File: src/rtl/stage_sequencer.sv
// -----------------------------------------------------------------------------
// StageSequencer
//
// Steps one instruction through up to NUM_STAGES stage slots. Each executed
// stage runs one or more passes of CYCLES serial ALU cycles. The sequencer can
// fetch an immediate before starting, issue a TX command per stage, and stall
// the ALU on external, RX or TX handshakes.
//
// Ports
//   clk, rst_n            : clock, asynchronous active-low reset
//   inst_valid            : instruction present (fields held until inst_done)
//   inst_done             : single-cycle completion pulse
//   stage_mask            : stages to execute
//   cmd_mask, rx_mask     : stages issuing a TX command / consuming RX data
//   repeat_stage          : stage index that runs repeat_count passes
//   repeat_count          : pass count for repeat_stage (0 removes that stage)
//   skip                  : instruction is a no-op / failed condition
//   need_imm16            : instruction needs a 16-bit immediate
//   imm16_loaded          : immediate load finished
//   load_imm16            : request to load the immediate
//   tx_command_valid      : TX command request for the current stage
//   tx_command_started    : TX side accepted the command
//   tx_data_next          : TX side can take the next serial bit
//   rx_started            : RX transfer has started
//   rx_data_valid         : RX serial bit valid this cycle
//   ext_wait              : PC/prefetch busy, stall everything
//   alu_en                : ALU serial cycle enable
//   counter               : serial cycle index inside the current pass
//   stage                 : current stage index
//   pass                  : current pass index of the current stage
//   command_active        : TX command running for the current pass
// -----------------------------------------------------------------------------
module stage_sequencer #(
    parameter int NUM_STAGES = 4,
    parameter int CYCLES     = 8,
    parameter int RC_BITS    = 4
) (
    input  logic                          clk,
    input  logic                          rst_n,
    input  logic                          inst_valid,
    output logic                          inst_done,
    input  logic [NUM_STAGES-1:0]         stage_mask,
    input  logic [NUM_STAGES-1:0]         cmd_mask,
    input  logic [NUM_STAGES-1:0]         rx_mask,
    input  logic [$clog2(NUM_STAGES)-1:0] repeat_stage,
    input  logic [RC_BITS-1:0]            repeat_count,
    input  logic                          skip,
    input  logic                          need_imm16,
    input  logic                          imm16_loaded,
    output logic                          load_imm16,
    output logic                          tx_command_valid,
    input  logic                          tx_command_started,
    input  logic                          tx_data_next,
    input  logic                          rx_started,
    input  logic                          rx_data_valid,
    input  logic                          ext_wait,
    output logic                          alu_en,
    output logic [$clog2(CYCLES)-1:0]     counter,
    output logic [$clog2(NUM_STAGES)-1:0] stage,
    output logic [RC_BITS-1:0]            pass,
    output logic                          command_active
);

    localparam int STAGE_W = $clog2(NUM_STAGES);
    localparam int CNT_W   = $clog2(CYCLES);

    typedef enum logic [1:0] {
        IDLE     = 2'd0,
        IMM_WAIT = 2'd1,
        RUN      = 2'd2
    } state_e;

    state_e               state_q, state_d;
    logic [STAGE_W-1:0]   stage_q, stage_d;
    logic [RC_BITS-1:0]   pass_q, pass_d;
    logic [CNT_W-1:0]     counter_q, counter_d;
    logic                 cmd_active_q, cmd_active_d;
    logic                 imm_avail_q, imm_avail_d;

    logic [NUM_STAGES-1:0] eff_mask;
    logic [STAGE_W-1:0]    first_stage;
    logic [STAGE_W-1:0]    next_stage;
    logic                  next_found;
    logic [RC_BITS:0]      pass_inc;
    logic                  cur_cmd;
    logic                  cur_rx;
    logic                  done_c;
    logic                  load_c;
    logic                  txv_c;
    logic                  alu_c;

    assign cur_cmd  = cmd_mask[stage_q];
    assign cur_rx   = rx_mask[stage_q];
    assign pass_inc = {1'b0, pass_q} + {{RC_BITS{1'b0}}, 1'b1};

    // A repeat stage asked to run zero passes is treated as if its mask bit
    // were clear, so it neither starts nor extends the instruction.
    always_comb begin
        eff_mask = stage_mask;
        if (repeat_count == '0) begin
            for (int i = 0; i < NUM_STAGES; i++) begin
                if (STAGE_W'(i) == repeat_stage) begin
                    eff_mask[i] = 1'b0;
                end
            end
        end
    end

    // Lowest effective stage (start point) and the lowest effective stage
    // above the current one (where a finished stage jumps to). Scanning from
    // the top down lets the last hit be the lowest index.
    always_comb begin
        first_stage = '0;
        next_stage  = '0;
        next_found  = 1'b0;
        for (int i = NUM_STAGES - 1; i >= 0; i--) begin
            if (eff_mask[i]) begin
                first_stage = STAGE_W'(i);
                if (STAGE_W'(i) > stage_q) begin
                    next_stage = STAGE_W'(i);
                    next_found = 1'b1;
                end
            end
        end
    end

    // Next-state and output decode. Pass end is the ALU cycle with the counter
    // at its top value; the command-active clear on pass end deliberately
    // overrides a simultaneous command start.
    always_comb begin
        state_d      = state_q;
        stage_d      = stage_q;
        pass_d       = pass_q;
        counter_d    = counter_q;
        cmd_active_d = cmd_active_q;
        imm_avail_d  = imm_avail_q;
        done_c       = 1'b0;
        load_c       = 1'b0;
        txv_c        = 1'b0;
        alu_c        = 1'b0;

        case (state_q)
            IDLE: begin
                if (inst_valid) begin
                    if (need_imm16 && !imm_avail_q) begin
                        load_c  = 1'b1;
                        state_d = IMM_WAIT;
                    end else if (skip || (eff_mask == '0)) begin
                        done_c      = 1'b1;
                        imm_avail_d = 1'b0;
                    end else begin
                        state_d      = RUN;
                        stage_d      = first_stage;
                        pass_d       = '0;
                        counter_d    = '0;
                        cmd_active_d = 1'b0;
                    end
                end
            end

            IMM_WAIT: begin
                load_c = 1'b1;
                if (imm16_loaded) begin
                    imm_avail_d = 1'b1;
                    state_d     = IDLE;
                end
            end

            RUN: begin
                txv_c = cur_cmd && !cmd_active_q && !ext_wait &&
                        !(cur_rx && !rx_started);
                alu_c = !ext_wait && !(cur_rx && !rx_data_valid) &&
                        !(cur_cmd && !(cmd_active_q && tx_data_next));

                if (tx_command_started) begin
                    cmd_active_d = 1'b1;
                end

                if (alu_c) begin
                    counter_d = counter_q + CNT_W'(1);
                    if (&counter_q) begin
                        cmd_active_d = 1'b0;
                        if ((stage_q == repeat_stage) &&
                            (pass_inc < {1'b0, repeat_count})) begin
                            pass_d = pass_inc[RC_BITS-1:0];
                        end else begin
                            pass_d = '0;
                            if (next_found) begin
                                stage_d = next_stage;
                            end else begin
                                done_c      = 1'b1;
                                imm_avail_d = 1'b0;
                                state_d     = IDLE;
                            end
                        end
                    end
                end
            end

            default: begin
                state_d = IDLE;
            end
        endcase
    end

    // State registers, cleared asynchronously by reset.
    always_ff @(posedge clk or negedge rst_n) begin
        if (!rst_n) begin
            state_q      <= IDLE;
            stage_q      <= '0;
            pass_q       <= '0;
            counter_q    <= '0;
            cmd_active_q <= 1'b0;
            imm_avail_q  <= 1'b0;
        end else begin
            state_q      <= state_d;
            stage_q      <= stage_d;
            pass_q       <= pass_d;
            counter_q    <= counter_d;
            cmd_active_q <= cmd_active_d;
            imm_avail_q  <= imm_avail_d;
        end
    end

    // Combinational outputs are masked by reset so an instruction held on the
    // inputs during reset cannot produce a load request or completion pulse.
    assign inst_done        = done_c & rst_n;
    assign load_imm16       = load_c & rst_n;
    assign tx_command_valid = txv_c & rst_n;
    assign alu_en           = alu_c & rst_n;
    assign counter          = counter_q;
    assign stage            = stage_q;
    assign pass             = pass_q;
    assign command_active   = cmd_active_q;

endmodule

File: config.mk
export PLATFORM = ihp-sg13g2
export DESIGN_NAME = stage_sequencer
export DESIGN_NICKNAME = d
export VERILOG_FILES = /design/src/rtl/stage_sequencer.sv
export SDC_FILE = /design/constraint.sdc
export NUM_CORES = 1
export LEC_CHECK = 0
export BUFFER_PORTS_ARGS = -buffer_cell sg13g2_buf_2
export CORE_AREA = 20 20 83 86
export CTS_BUF_LIST = sg13g2_buf_8
export CTS_CLUSTER_DIAMETER = 120
export DETAILED_ROUTE_END_ITERATION = 8
export DIE_AREA = 0 0 103 106
export GPL_ROUTABILITY_DRIVEN = 0
export GPL_TIMING_DRIVEN = 0
export PLACE_DENSITY = 0.82
export SYNTH_ARGS = -nofsm -noshare
export SYNTH_HDL_FRONTEND = slang
export SYNTH_SLANG_ARGS = --single-unit
File: constraint.sdc
create_clock -name clk -period 1.6 [get_ports clk]
set_clock_uncertainty 0.05 [all_clocks]
set_input_delay 0.16 -clock clk [delete_from_list [all_inputs] [get_ports clk]]
set_output_delay 0.16 -clock clk [all_outputs]
set_load 0.1 [all_outputs]
* Word-level counts from Yosys, hierarchy flattened *
Cells that the tools add are included.

word-level totals
  register bits = 13
  bits of input ports = 29
  output and inout bits = 14
  logic and storage cells = 151

operators by class
  add/sub/neg operators = 2
  $lt $le $gt $ge = 5
  equality and inequality tests = 17
  multiplexer cells = 83
  bitwise operators = 4
  reductions and logical operators = 34

operator list
  operator                                       number
  2-to-1 mux 2 bit                               25
  2-to-1 mux 1 bit                               37
  2-to-1 mux 4 bit                               7
  inequality test 2 bit (second input constant)  10
  2-to-1 mux 3 bit                               4
  logical AND 1 bit                              11
  zero test 1 bit                                9
  AND reduction 9 bit                            1
  zero test 4 bit                                2
  case mux 4 bit (2 select lines)                1
  AND reduction 8 bit                            1
  AND reduction 7 bit                            1
  case mux 1 bit (2 select lines)                3
  case mux 2 bit (3 select lines)                1
  case mux 3 bit (2 select lines)                1
  AND reduction 6 bit                            1
  adder 4 x 1 -> 5 bit (second input constant)   1
  < comparator 5 x 4 -> 1 bit                    1
  AND reduction 5 bit                            1
  bitwise AND 1 bit                              4
  binary-select mux 1 bit (select 2 bit)         2
  == test 2 bit (first input constant)           2
  > comparator 2 bit (first input constant)      2
  zero test 2 bit                                2
  other kinds (15)                               15

* Longest topological paths before layout *
Gate-level depths: netlist of the first run.

  word-level depth = 14
  mapped depth = 8
  depth with buffers taken out = 7

* Worst setup path after synthesis of the first run *
No wires, ideal clock.

  kind = register to output
  start = reg stage_q[0], in the netlist stage[0]
  end = out inst_done
  data arrival time = 2.090 ns
  required time = 1.390 ns
  path slack = -0.700 ns
  cell stages (with the launch flop) = 8
  cell sequence = dfrbpq_1 -> buf_4 -> mux4_1 -> a22oi_1 -> nand2b_1 -> nor2_2 -> and2_1 -> a21o_1

between the ends
  word-level cells in the longest chain between the ends = 13

ends and longest elaborated chain
  item                               line  source
  from (decl)                        74    logic [STAGE_W-1:0] stage_q, stage_d;
  from (signal assigned)             217   stage_q <= stage_d;
  > comparator 2 bit                 119   if (STAGE_W'(i) > stage_q) begin
  2-to-1 mux 1 bit                   119
  2-to-1 mux 1 bit                   117   if (eff_mask[i]) begin
  2-to-1 mux 1 bit                   119
  2-to-1 mux 1 bit                   117
  2-to-1 mux 1 bit                   119
  2-to-1 mux 1 bit                   117
  2-to-1 mux 1 bit                   188   if (next_found) begin
  2-to-1 mux 1 bit                   183   if ((stage_q == repeat_stage) &&
  2-to-1 mux 1 bit                   181   if (&counter_q) begin
  2-to-1 mux 1 bit *                 179   if (alu_c) begin
  case mux 1 bit (2 select lines) *  142   case (state_q)
  bitwise AND 1 bit *                227   assign inst_done = done_c & rst_n;
  to (decl)                          41    output logic inst_done,

Mark *: on every way between the ends. The rest lies on a longest branch, timed or not. The select of a mux whose other input is x is not followed.

* Final worst setup path of the first run *
  start = reg pass_q[1], in the netlist pass[1]
  end = reg pass_q[3], in the netlist pass[3]

between the ends
  word-level cells in the longest chain between the ends = 7

ends and longest elaborated chain
  item                               line  source
  from (decl)                        75    logic [RC_BITS-1:0] pass_q, pass_d;
  from (signal assigned)             218   pass_q <= pass_d;
  adder 4 x 1 -> 5 bit *             94    assign pass_inc = {1'b0, pass_q} + {{RC_BITS{1'b0}}, 1'b1};
  < comparator 5 x 4 -> 1 bit        184   (pass_inc < {1'b0, repeat_count})) begin
  logical AND 1 bit                  183
  2-to-1 mux 4 bit *                 183
  2-to-1 mux 4 bit *                 181
  2-to-1 mux 4 bit *                 179
  case mux 4 bit (2 select lines) *  142

Marks and branches as above.
A chain may end at the register's enable or synchronous reset.

==> impl_metrics.toml, run 1 <==
[outcome]
status = "complete, no violations"

[logic_synthesis]
synth_top_area_cell = "dfrbpq_1"
ys_seq_area_share_pct = 32.00
synthFlopType = "dfrbpq_1"
yosysMostFrequentCell = "o21ai_1"
synth_nets = 177
synth.top_cell.area_share_pct = 32.00
synthTopCellsByCount = "o21ai_1 (18), nand2_1 (17), dfrbpq_1 (13), inv_1 (13), nor2_1 (13)"
synth_cell_types = 30
ys_ff_latch = 13
netlist_area_sq_mm = 0.001990
synth.area.top_cells = "dfrbpq_1 (32%), o21ai_1 (8.2%), nand2_1 (6.2%), nor2_1 (4.7%), mux2_1 (4.6%)"
yosys_warnings = 1
avgSynthCellArea_sq_um = 13.45
syn_inst = 148

[worst_setup_path]
worst_setup_path_end_kind = "flip-flop"
rr_startpoint = "pass[1]"
worst_setup_path_start_kind = "flip-flop"
reg2regPathDepth = 16
rrSetupSlack_ns = 0.03
crit_top_cell = "buf_1"
critPathTopFamily = "buffers and inverters"
crit_path_cell_trace = "nand3_1 > buf_1 > buf_1 > buf_1 > buf_1 > buf_1 > buf_1 > buf_1 > buf_1 > buf_1 > buf_1 > buf_1 > buf_1 > buf_1 > nand2b_1 > a22oi_1"
required_ns = 1.55
cp.arrival_ns = 1.52
critical_path.max_stage_delay_ns = 0.21
criticalPathCategory = "flip-flop to flip-flop"
cpMaxStageDelayCell = "dfrbpq_2"
worstReg2RegEnd = "pass[3]"
crit_buf_inv = 13
worst-path-max-fanout = 5

[run]
maxCapViolCount = 0

[timing]
max_slew_margin_pct = 90.91
fin_setup_tns_ns = 0
fin_crit_sh_pct = 98.13
finalSetupViolations = 0
tightest_slew_ns = 0.2279
drv_slew = 0
fmax_ghz = 0.6369
fanout_violations = 0
hold_violations = 0
hold_ws_ns = 0.1548
min_period_ns = 1.570

[place]
numPortBuffers = 41
hpwlAfterDp_um = 3877
dp_cells = 192
dpl-instance-area_sq_mm = 0.002402

[clocking]
clk_path_buf_depth = 2
postCtsHoldBufs = 0
clock_tree.root_cell = "buf_8"
path_clk_slew_ns = 0.03
worstSkewPairLatency_ns = 0.13
htree_levels = 1
numCtsBuffers = 3
cts_tree = "done"
cts_sinks = 13

[cells_and_area]
antennaDiodeCount = 0
fin_nets = 251
multi_input_area_sq_mm = 0.001252
seq_area_sq_um = 645.9
syn_to_final_growth_pct = 35.28
final_area_sq_mm = 0.002693
fin_cells = 221
drive_above_1_share_pct = 28.96
nFillCells = 182

[grt]
grt_pass1_wl_um = 7279
grt_overflow_total = 0
grt_max_degree = 9
antenna_found_initial = 0
grt_pass1_vias = 1155
track_usage_pct = 6.059

[routing]
drc_errors = 0
drt-initial-drc-count = 96
wl_per_cell_um = 23.17
wl_um = 5120
wl_metal4_um = 294
ant_nets = 0
via_per_inst = 6.172
metal2_length_um = 2652
vias = 1364
wl_metal3_um = 2174
first_pass_iters = 4

[pwr]
power.density_mw_per_mm2 = 650.0
p_leak_uw = 0.08548
ir_drop_mv = 2.681
total_power_uw = 1750

[floorplanning]
die-area_sq_mm = 0.01092
io_pins = 43
die_w_um = 103
row_count = 16
initial_utilization_pct = 52.74
coreArea_sq_mm = 0.003774
n_tap_cell = 0
die_y_um = 106

[min_path]
holdCritPathClass = "primary input to async pin"
==> sequential cells by signal, indices dropped and copies added (netlist names) <==
name	count
pass	4
counter	3
stage	2
state_q	2
command_active	1
imm_avail_q	1
==> worst max-delay path by stage <==
stage	start	endpoint	depth (start not counted)
floorplan	stage[0]	inst_done	7
global placement	repeat_count[2]	inst_done	8
detailed placement	repeat_count[2]	inst_done	8
CTS	repeat_count[2]	inst_done	8
global route	pass[1]	pass[3]	16
finish	pass[1]	pass[3]	16
==> stage by stage <==
stage / setup WS, ns / util (%)
after floorplan: -0.1912 / -
after global routing: -0.08933 / 71.35
after global placement: -0.02586 / 63.08
final: 0.02996 / 71.35
after CTS: 0.02221 / 66.44
after detailed placement: -0.08105 / 63.65
==> repair_timing <==
item                       in CTS  in global routing
setup endpoints to repair       1                  1
resized for setup               2                  4
hold endpoints to repair        0                  0
pin swaps                       3                  4
setup buffers                   3                 22
==> area by class of cell <==
class / count / share of cell area [%]
inverters: 13 / 2.628
repair buffers: 69 / 21.97
clock buffers: 3 / 2.628
multi-input cells: 119 / 46.50
flip-flops and latches: 13 / 23.99
plain buffers: 3 / 2.089
clock inverters: 1 / 0.2022
==> kinds of logic after synthesis <==
group | count (synthesis) | synth area share, %
AOI/OAI and AO/OA | 37 | 18.31
xor gates and xnor gates | 3 | 2.188
and+or+nand+nor | 71 | 32.27
DFF | 13 | 32.00
buffers and inverters | 16 | 5.835
muxes | 8 | 9.390
==> routing by layer <==
metal   vias to the layer above  part of all wire [%]  track usage [%]
Metal4                        0                   5.7          0.09195
Metal3                       63                    42            8.394
Metal5                        -                     0                0
Metal1                      679                     -                -
Metal2                      622                    52            17.10
==> worst register-to-register path: stages (launching register included) <==
cell and delay (ns):
dfrbpq_2 0.21, nand3_1 0.14, buf_1 0.10, buf_1 0.07, buf_1 0.07, buf_1 0.06
buf_1 0.06, buf_1 0.06, buf_1 0.06, buf_1 0.06, buf_1 0.06, buf_1 0.06
buf_1 0.06, buf_1 0.06, buf_1 0.07, nand2b_1 0.09, a22oi_1 0.08
==> power breakdown <==
part	switching, uW	internal, uW
combinational	580	288
clock	74.5	140
sequential	71.7	596
==> placed cells by master (no fill, tap or decap) <==
master / Yosys / layout
a22oi_1: 6 / 6
nand2_1: 17 / 17
o21ai_1: 18 / 18
a21o_1: 2 / 1
nor2_2: 2 / 2
inv_1: 13 / 14
a21oi_1: 9 / 9
nand3b_1: 2 / 2
buf_1: 1 / 27
nand2b_1: 10 / 10
nand3_1: 9 / 9
nor4_2: 2 / 3
dfrbpq_1: 13 / 8
xnor2_1: 1 / 1
a21o_2: 1 / 2
nor2b_1: 2 / 2
nor3_1: 5 / 5
and3_1: 1 / 1
and2_2: 0 / 1
buf_8: 1 / 6
buf_2: 0 / 42
a21oi_2: 1 / 1
nor4_1: 2 / 1
nor2_1: 13 / 13
or2_2: 1 / 1
nand4_1: 4 / 4
xor2_1: 2 / 2
mux2_2: 1 / 1
mux2_1: 5 / 5
mux4_1: 2 / 2
dfrbpq_2: 0 / 5
Power figures use the tool's default switching activity.
==> inputs of run 2 (changes only) <==
--- a/config.mk
+++ b/config.mk
@@ -6,14 +6,14 @@
 export NUM_CORES = 1
 export LEC_CHECK = 0
 export BUFFER_PORTS_ARGS = -buffer_cell sg13g2_buf_2
-export CORE_AREA = 20 20 83 86
+export CORE_MARGIN = 20
+export CORE_UTILIZATION = 48
 export CTS_BUF_LIST = sg13g2_buf_8
 export CTS_CLUSTER_DIAMETER = 120
 export DETAILED_ROUTE_END_ITERATION = 8
-export DIE_AREA = 0 0 103 106
 export GPL_ROUTABILITY_DRIVEN = 0
 export GPL_TIMING_DRIVEN = 0
-export PLACE_DENSITY = 0.82
+export PLACE_DENSITY = 0.81
 export SYNTH_ARGS = -nofsm -noshare
 export SYNTH_HDL_FRONTEND = slang
 export SYNTH_SLANG_ARGS = --single-unit
==> constraint.sdc (replaced) <==
create_clock -name clk -period 1.3 [get_ports clk]
set_clock_uncertainty 0.05 [all_clocks]
set_input_delay 0.13 -clock clk [delete_from_list [all_inputs] [get_ports clk]]
set_output_delay 0.13 -clock clk [all_outputs]
set_load 0.1 [all_outputs]
==> run 2 against run 1 <==
Effect of this change: flip-flop and latch count did not move; critical path depth fell by 8; register-to-register slack got worse by 0.19 ns; non-clock buffer count fell by 9; count of clock-buffer cells in the layout did not move; first-iteration DRC count fell by 10%; critical path type is now flip-flop to output port; largest power group unchanged; via count rose by 0.59%; cell area rose by 6.2%; the flow now finishes with violations (negative setup slack).
==> impl_metrics.toml, run 2 (synthesis results as in run 1) <==
[clocking]
numCtsBuffers = 3
clock_tree.root_cell = "buf_8"
worstSkewPairLatency_ns = 0.13
cts_tree = "done"
cts_sinks = 13
htree_levels = 1
clk_path_buf_depth = 2
path_clk_slew_ns = 0.03

[floorplanning]
coreArea_sq_mm = 0.003861
row_count = 16
n_tap_cell = 0
io_pins = 43
initial_utilization_pct = 51.55
die_w_um = 104.4
die-area_sq_mm = 0.01090
die_y_um = 104.4

[place]
numPortBuffers = 41
hpwlAfterDp_um = 4086

[timing]
hold_violations = 0
min_period_ns = 1.476
tightest_slew_ns = 0.2578
fin_setup_tns_ns = -1.429
hold_ws_ns = 0.1108
fanout_violations = 0
fin_crit_sh_pct = 113.5
finalSetupViolations = 13
drv_slew = 0
rsz0062_at_grt = "yes"
max_slew_margin_pct = 89.72
fin_ws_ns = -0.1760
fmax_ghz = 0.6775

[grt]
track_usage_pct = 6.815
antenna_found_initial = 0
grt_overflow_total = 0
grt_pass1_vias = 1253
grt_max_degree = 9
grt_pass1_wl_um = 8280

[pwr]
power.net_switching_uw = 965.1
power.density_mw_per_mm2 = 808.0
sw_frac_of_total_pct = 41.77
intPower_uw = 1345
comb_power_share_pct = 51.9
clkPwrFrac_pct = 11.7
p_leak_uw = 0.08838
ir_drop_mv = 9.224
seqPwrFrac_pct = 36.4

[worst_setup_path]
worst_setup_path_end_kind = "output port"
required_ns = 1.12
cp.arrival_ns = 1.30
worst-path-max-fanout = 8
criticalPathCategory = "flip-flop to output port"
worst_setup_path_start_kind = "flip-flop"

[cells_and_area]
antennaDiodeCount = 0
fin_nets = 242
drive_above_1_share_pct = 36.32
most-common-layout-cells = "buf_2 (41), o21ai_1 (18), nand2_1 (16)"
largest_reg_flops = 4
final_common_cell = "buf_2"
syn_to_final_growth_pct = 43.66

[routing]
via_per_inst = 6.472
drt-initial-drc-count = 86
ant_nets = 0
vias = 1372
wl_per_cell_um = 26.30
first_pass_iters = 4
wl_um = 5575
drc_errors = 0

[outcome]
violations = "negative setup slack"
status = "finished with violations"

[run]
maxCapViolCount = 0

[min_path]
holdCritPathClass = "primary input to async pin"
run 2: cell types whose count changed in the layout (fill, tap and decap cells not counted), moves of 2 or more:
| cell | delta |
|---|---|
| buf_16 | +4 |
| buf_4 | +2 |
| buf_1 | -17 |
| nor2_1 | -2 |
| buf_8 | +3 |
| nor2_2 | +2 |
run 2: metal layers:
metal	global-route usage [%]	vias up	routed length, um
Metal5	0	-	0
Metal1	-	661	-
Metal2	18.56	628	2871
Metal3	9.879	83	2293
Metal4	0	0	409
run 2: worst max-delay path: stages, from the launching register on:
cell	delay [ns]
dfrbpq_2	0.23
nand3_1	0.15
nor4_2	0.13
o21ai_1	0.09
o21ai_1	0.15
nand2_1	0.11
nor2_1	0.07
a21o_2	0.14
buf_16	0.09
run 2: what timing repair did:
| action | 4_1_cts | 5_1_grt |
|---|---|---|
| resized for setup | 9 | 23 |
| hold buffers | 0 | 0 |
| setup buffers | 7 | 10 |
| endpoints found under the setup margin | 15 | 15 |
| pin swaps | 6 | 9 |
run 2: path summary, 6_finish.rpt:
check	slack, ns	depth (start not counted)	end	startpoint
worst max register to register	-0.16	8	stage[0]	pass[0]
min in group clk	0.14	3	command_active	tx_command_started
worst max-delay path	-0.18	8	inst_done	pass[0]
worst min register to register	0.27	2	command_active	command_active
max in group asynchronous	0.56	3	counter[0]	rst_n
worst min-delay path	0.11	1	state_q[1]	rst_n
run 2: stage by stage:
| stage | worst slack [ns] | power [uW] | utilization, % | area [sq um] | cells |
|---|---|---|---|---|---|
| floorplan | -0.4612 | 1631 | - | 2016 | 148 |
| global placement | -0.2381 | 1834 | 61.84 | 2388 | 189 |
| detailed placement | -0.3097 | 1876 | 62.41 | 2410 | 192 |
| CTS | -0.1692 | 2196 | 67.29 | 2598 | 203 |
| global route | -0.2309 | 2413 | 74.06 | 2859 | 212 |
| finish | -0.1760 | 2311 | 74.06 | 2859 | 212 |
run 2: area by class of cell:
class                      count  area (sq um)
clock inverter                 1         5.443
fill                         176          1002
timing repair buffer          61         749.3
inverter                      13         72.58
buffer                         2         47.17
sequential                    13         645.9
clock buffer                   3         70.76
multi-input combinational    119          1268
run 2: power groups by stage:
stage / combinational [uW] / sequential, uW / clock [uW]
floorplan: 501 / 1130 / 0
global placement: 1020 / 818 / 0
detailed placement: 1050 / 829 / 0
CTS: 1100 / 825 / 274
global route: 1260 / 855 / 294
finish: 1200 / 841 / 270
==> inputs of run 3 (changes only) <==
--- a/config.mk
+++ b/config.mk
@@ -6,14 +6,14 @@
 export NUM_CORES = 1
 export LEC_CHECK = 0
 export BUFFER_PORTS_ARGS = -buffer_cell sg13g2_buf_2
-export CORE_MARGIN = 20
-export CORE_UTILIZATION = 48
+export CORE_AREA = 20 20 83 86
 export CTS_BUF_LIST = sg13g2_buf_8
 export CTS_CLUSTER_DIAMETER = 120
 export DETAILED_ROUTE_END_ITERATION = 8
+export DIE_AREA = 0 0 103 106
 export GPL_ROUTABILITY_DRIVEN = 0
 export GPL_TIMING_DRIVEN = 0
-export PLACE_DENSITY = 0.81
+export PLACE_DENSITY = 0.82
 export SYNTH_ARGS = -nofsm -noshare
 export SYNTH_HDL_FRONTEND = slang
 export SYNTH_SLANG_ARGS = --single-unit
==> constraint.sdc (replaced) <==
create_clock -name clk -period 1.9 [get_ports clk]
set_clock_uncertainty 0.05 [all_clocks]
set_input_delay 0.19 -clock clk [delete_from_list [all_inputs] [get_ports clk]]
set_output_delay 0.19 -clock clk [all_outputs]
set_load 0.1 [all_outputs]
==> run 3 against run 2 <==
Effect of this change: critical path depth unchanged; combinational power decreased by 40%; global-route usage decreased by 0.66 points; final cell count decreased by 6.1%; setup slack improved by 0.28 ns; routed wire length decreased by 13%; flip-flop and latch count unchanged; largest power group unchanged; clock power decreased by 33%; total power decreased by 37%; the run now ends clean; register-to-register slack improved by 0.56 ns; cell area decreased by 13%.
==> impl_metrics.toml, run 3 (synthesis results as in run 1) <==
[outcome]
status = "complete, no violations"

[clocking]
worstSkewPairLatency_ns = 0.13
cts_tree = "done"
clk_path_buf_depth = 2
path_clk_slew_ns = 0.03
numCtsBuffers = 3
clock_tree.root_cell = "buf_8"
postCtsHoldBufs = 0
cts_sinks = 13
htree_levels = 1

[grt]
grt_pass1_vias = 1232
grt.busiest_layer = "Metal2"
antenna_found_initial = 0
use_metal2_pct = 15.91
grt_util_metal4_pct = 0.2759
grt_overflow_total = 0
grt_max_degree = 9
grt_pass1_wl_um = 7459
metal3_usage_pct = 9.447
track_usage_pct = 6.155

[cells_and_area]
final_common_cell = "buf_2"
nFillCells = 216
final_area_sq_mm = 0.002489
drive_above_1_share_pct = 29.15
fin_nets = 229
largest_reg_flops = 4
most-common-layout-cells = "buf_2 (41), o21ai_1 (18), nand2_1 (17)"
syn_to_final_growth_pct = 25.07
antennaDiodeCount = 0

[timing]
rsz0062_at_grt = "no"
drv_slew = 0
fin_crit_sh_pct = 94.55
hold_violations = 0
max_slew_margin_pct = 87.66
tightest_slew_ns = 0.3094
fin_setup_tns_ns = 0
fanout_violations = 0
finalSetupViolations = 0
min_period_ns = 1.797
fmax_ghz = 0.5566

[worst_setup_path]
worst_setup_path_end_kind = "output port"
required_ns = 1.66
worst-path-max-fanout = 6
worst_setup_path_start_kind = "primary input"
criticalPathCategory = "primary input to output port"
cp.arrival_ns = 1.56

[floorplanning]
n_tap_cell = 0
die_y_um = 106
die_w_um = 103
coreArea_sq_mm = 0.003774
die-area_sq_mm = 0.01092
initial_utilization_pct = 52.74
row_count = 16
io_pins = 43

[routing]
via_per_inst = 6.116
drt-initial-drc-count = 65
vias = 1217
drc_errors = 0
wl_per_cell_um = 24.24
ant_nets = 0
wl_um = 4823
first_pass_iters = 4

[place]
dpl-instance-area_sq_mm = 0.002391
numPortBuffers = 41
hpwlAfterDp_um = 3992

[min_path]
holdCritPathClass = "primary input to async pin"

[pwr]
ir_drop_mv = 5.077
comb_power_share_pct = 49.1
clkPwrFrac_pct = 12.4
sw_frac_of_total_pct = 41.77
power.density_mw_per_mm2 = 585.3
seqPwrFrac_pct = 38.6
p_leak_uw = 0.09229
power.net_switching_uw = 608.7
intPower_uw = 848.3

[run]
maxCapViolCount = 0
run 3: changes by cell type in the layout (fill, tap and decap cells not counted), moves of 2 or more:
| cell | before | now |
|---|---|---|
| dfrbpq_1 | 8 | 11 |
| dfrbpq_2 | 5 | 2 |
| buf_1 | 10 | 7 |
| buf_8 | 9 | 4 |
| nor2_1 | 11 | 13 |
| nor2_2 | 4 | 2 |
| buf_16 | 4 | 0 |
run 3: worst max-delay path: stages:
cell     delay (ns)
buf_2          0.08
nor4_2         0.30
nand4_1        0.23
a22oi_1        0.22
nor2_1         0.10
nor3_1         0.13
a21o_2         0.10
buf_2          0.21
run 3: power groups by stage:
stage	Clock (uW)	Combinational [uW]	Sequential, uW
3_3_place_gp	0	685	559
4_1_cts	185	703	563
2_1_floorplan	0	334	771
5_1_grt	195	758	573
6_report	180	715	562
3_5_place_dp	0	699	566
run 3: routing by layer:
layer / wire length (um) / part of all wire [%] / up-vias
Metal2: 2554 / 53 / 546
Metal5: 0 / 0 / -
Metal1: - / - / 635
Metal3: 2111 / 44 / 36
Metal4: 157 / 3.3 / 0
run 3: final cells by class:
cell class	instances	area (sq um)	area share [%]
Buffer	3	45.36	1.822
Sequential cell	13	640.5	25.73
Multi-Input combinational cell	119	1241	49.85
Clock buffer	3	70.76	2.843
Clock inverter	1	5.443	0.2187
Inverter	13	70.76	2.843
Timing Repair Buffer	47	415.5	16.69
run 3: worst paths after layout:
path                                          from             end  slack (ns)  cells past startpoint
worst max-delay path               repeat_count[2]       inst_done        0.10                      8
worst min-delay path                         rst_n         pass[3]        0.18                      1
worst max register to register             pass[0]        stage[1]        0.40                      8
worst min register to register          state_q[0]      state_q[1]        0.26                      1
max in group asynchronous                    rst_n     imm_avail_q        1.12                      3
min in group clk                tx_command_started  command_active        0.22                      3
run 3: metrics by stage:
step / utilization (%) / cells / total power (uW) / hold WS [ns] / setup slack (ns)
3_5_place_dp: 63.37 / 192 / 1265 / 0.2518 / 0.1488
5_1_grt: 65.96 / 199 / 1527 / 0.1726 / 0.02386
4_1_cts: 65.38 / 196 / 1452 / 0.1764 / 0.1455
3_3_place_gp: 62.79 / 189 / 1245 / 0.2399 / 0.2178
6_report: 65.96 / 199 / 1457 / 0.1788 / 0.1035
2_1_floorplan: - / 148 / 1105 / 0.2138 / 0.03230
run 3: what timing repair did:
| item | in CTS | in global routing |
|---|---|---|
| gates resized for setup | 0 | 0 |
| setup buffers | 0 | 3 |
| endpoints found under the setup margin | 0 | 1 |
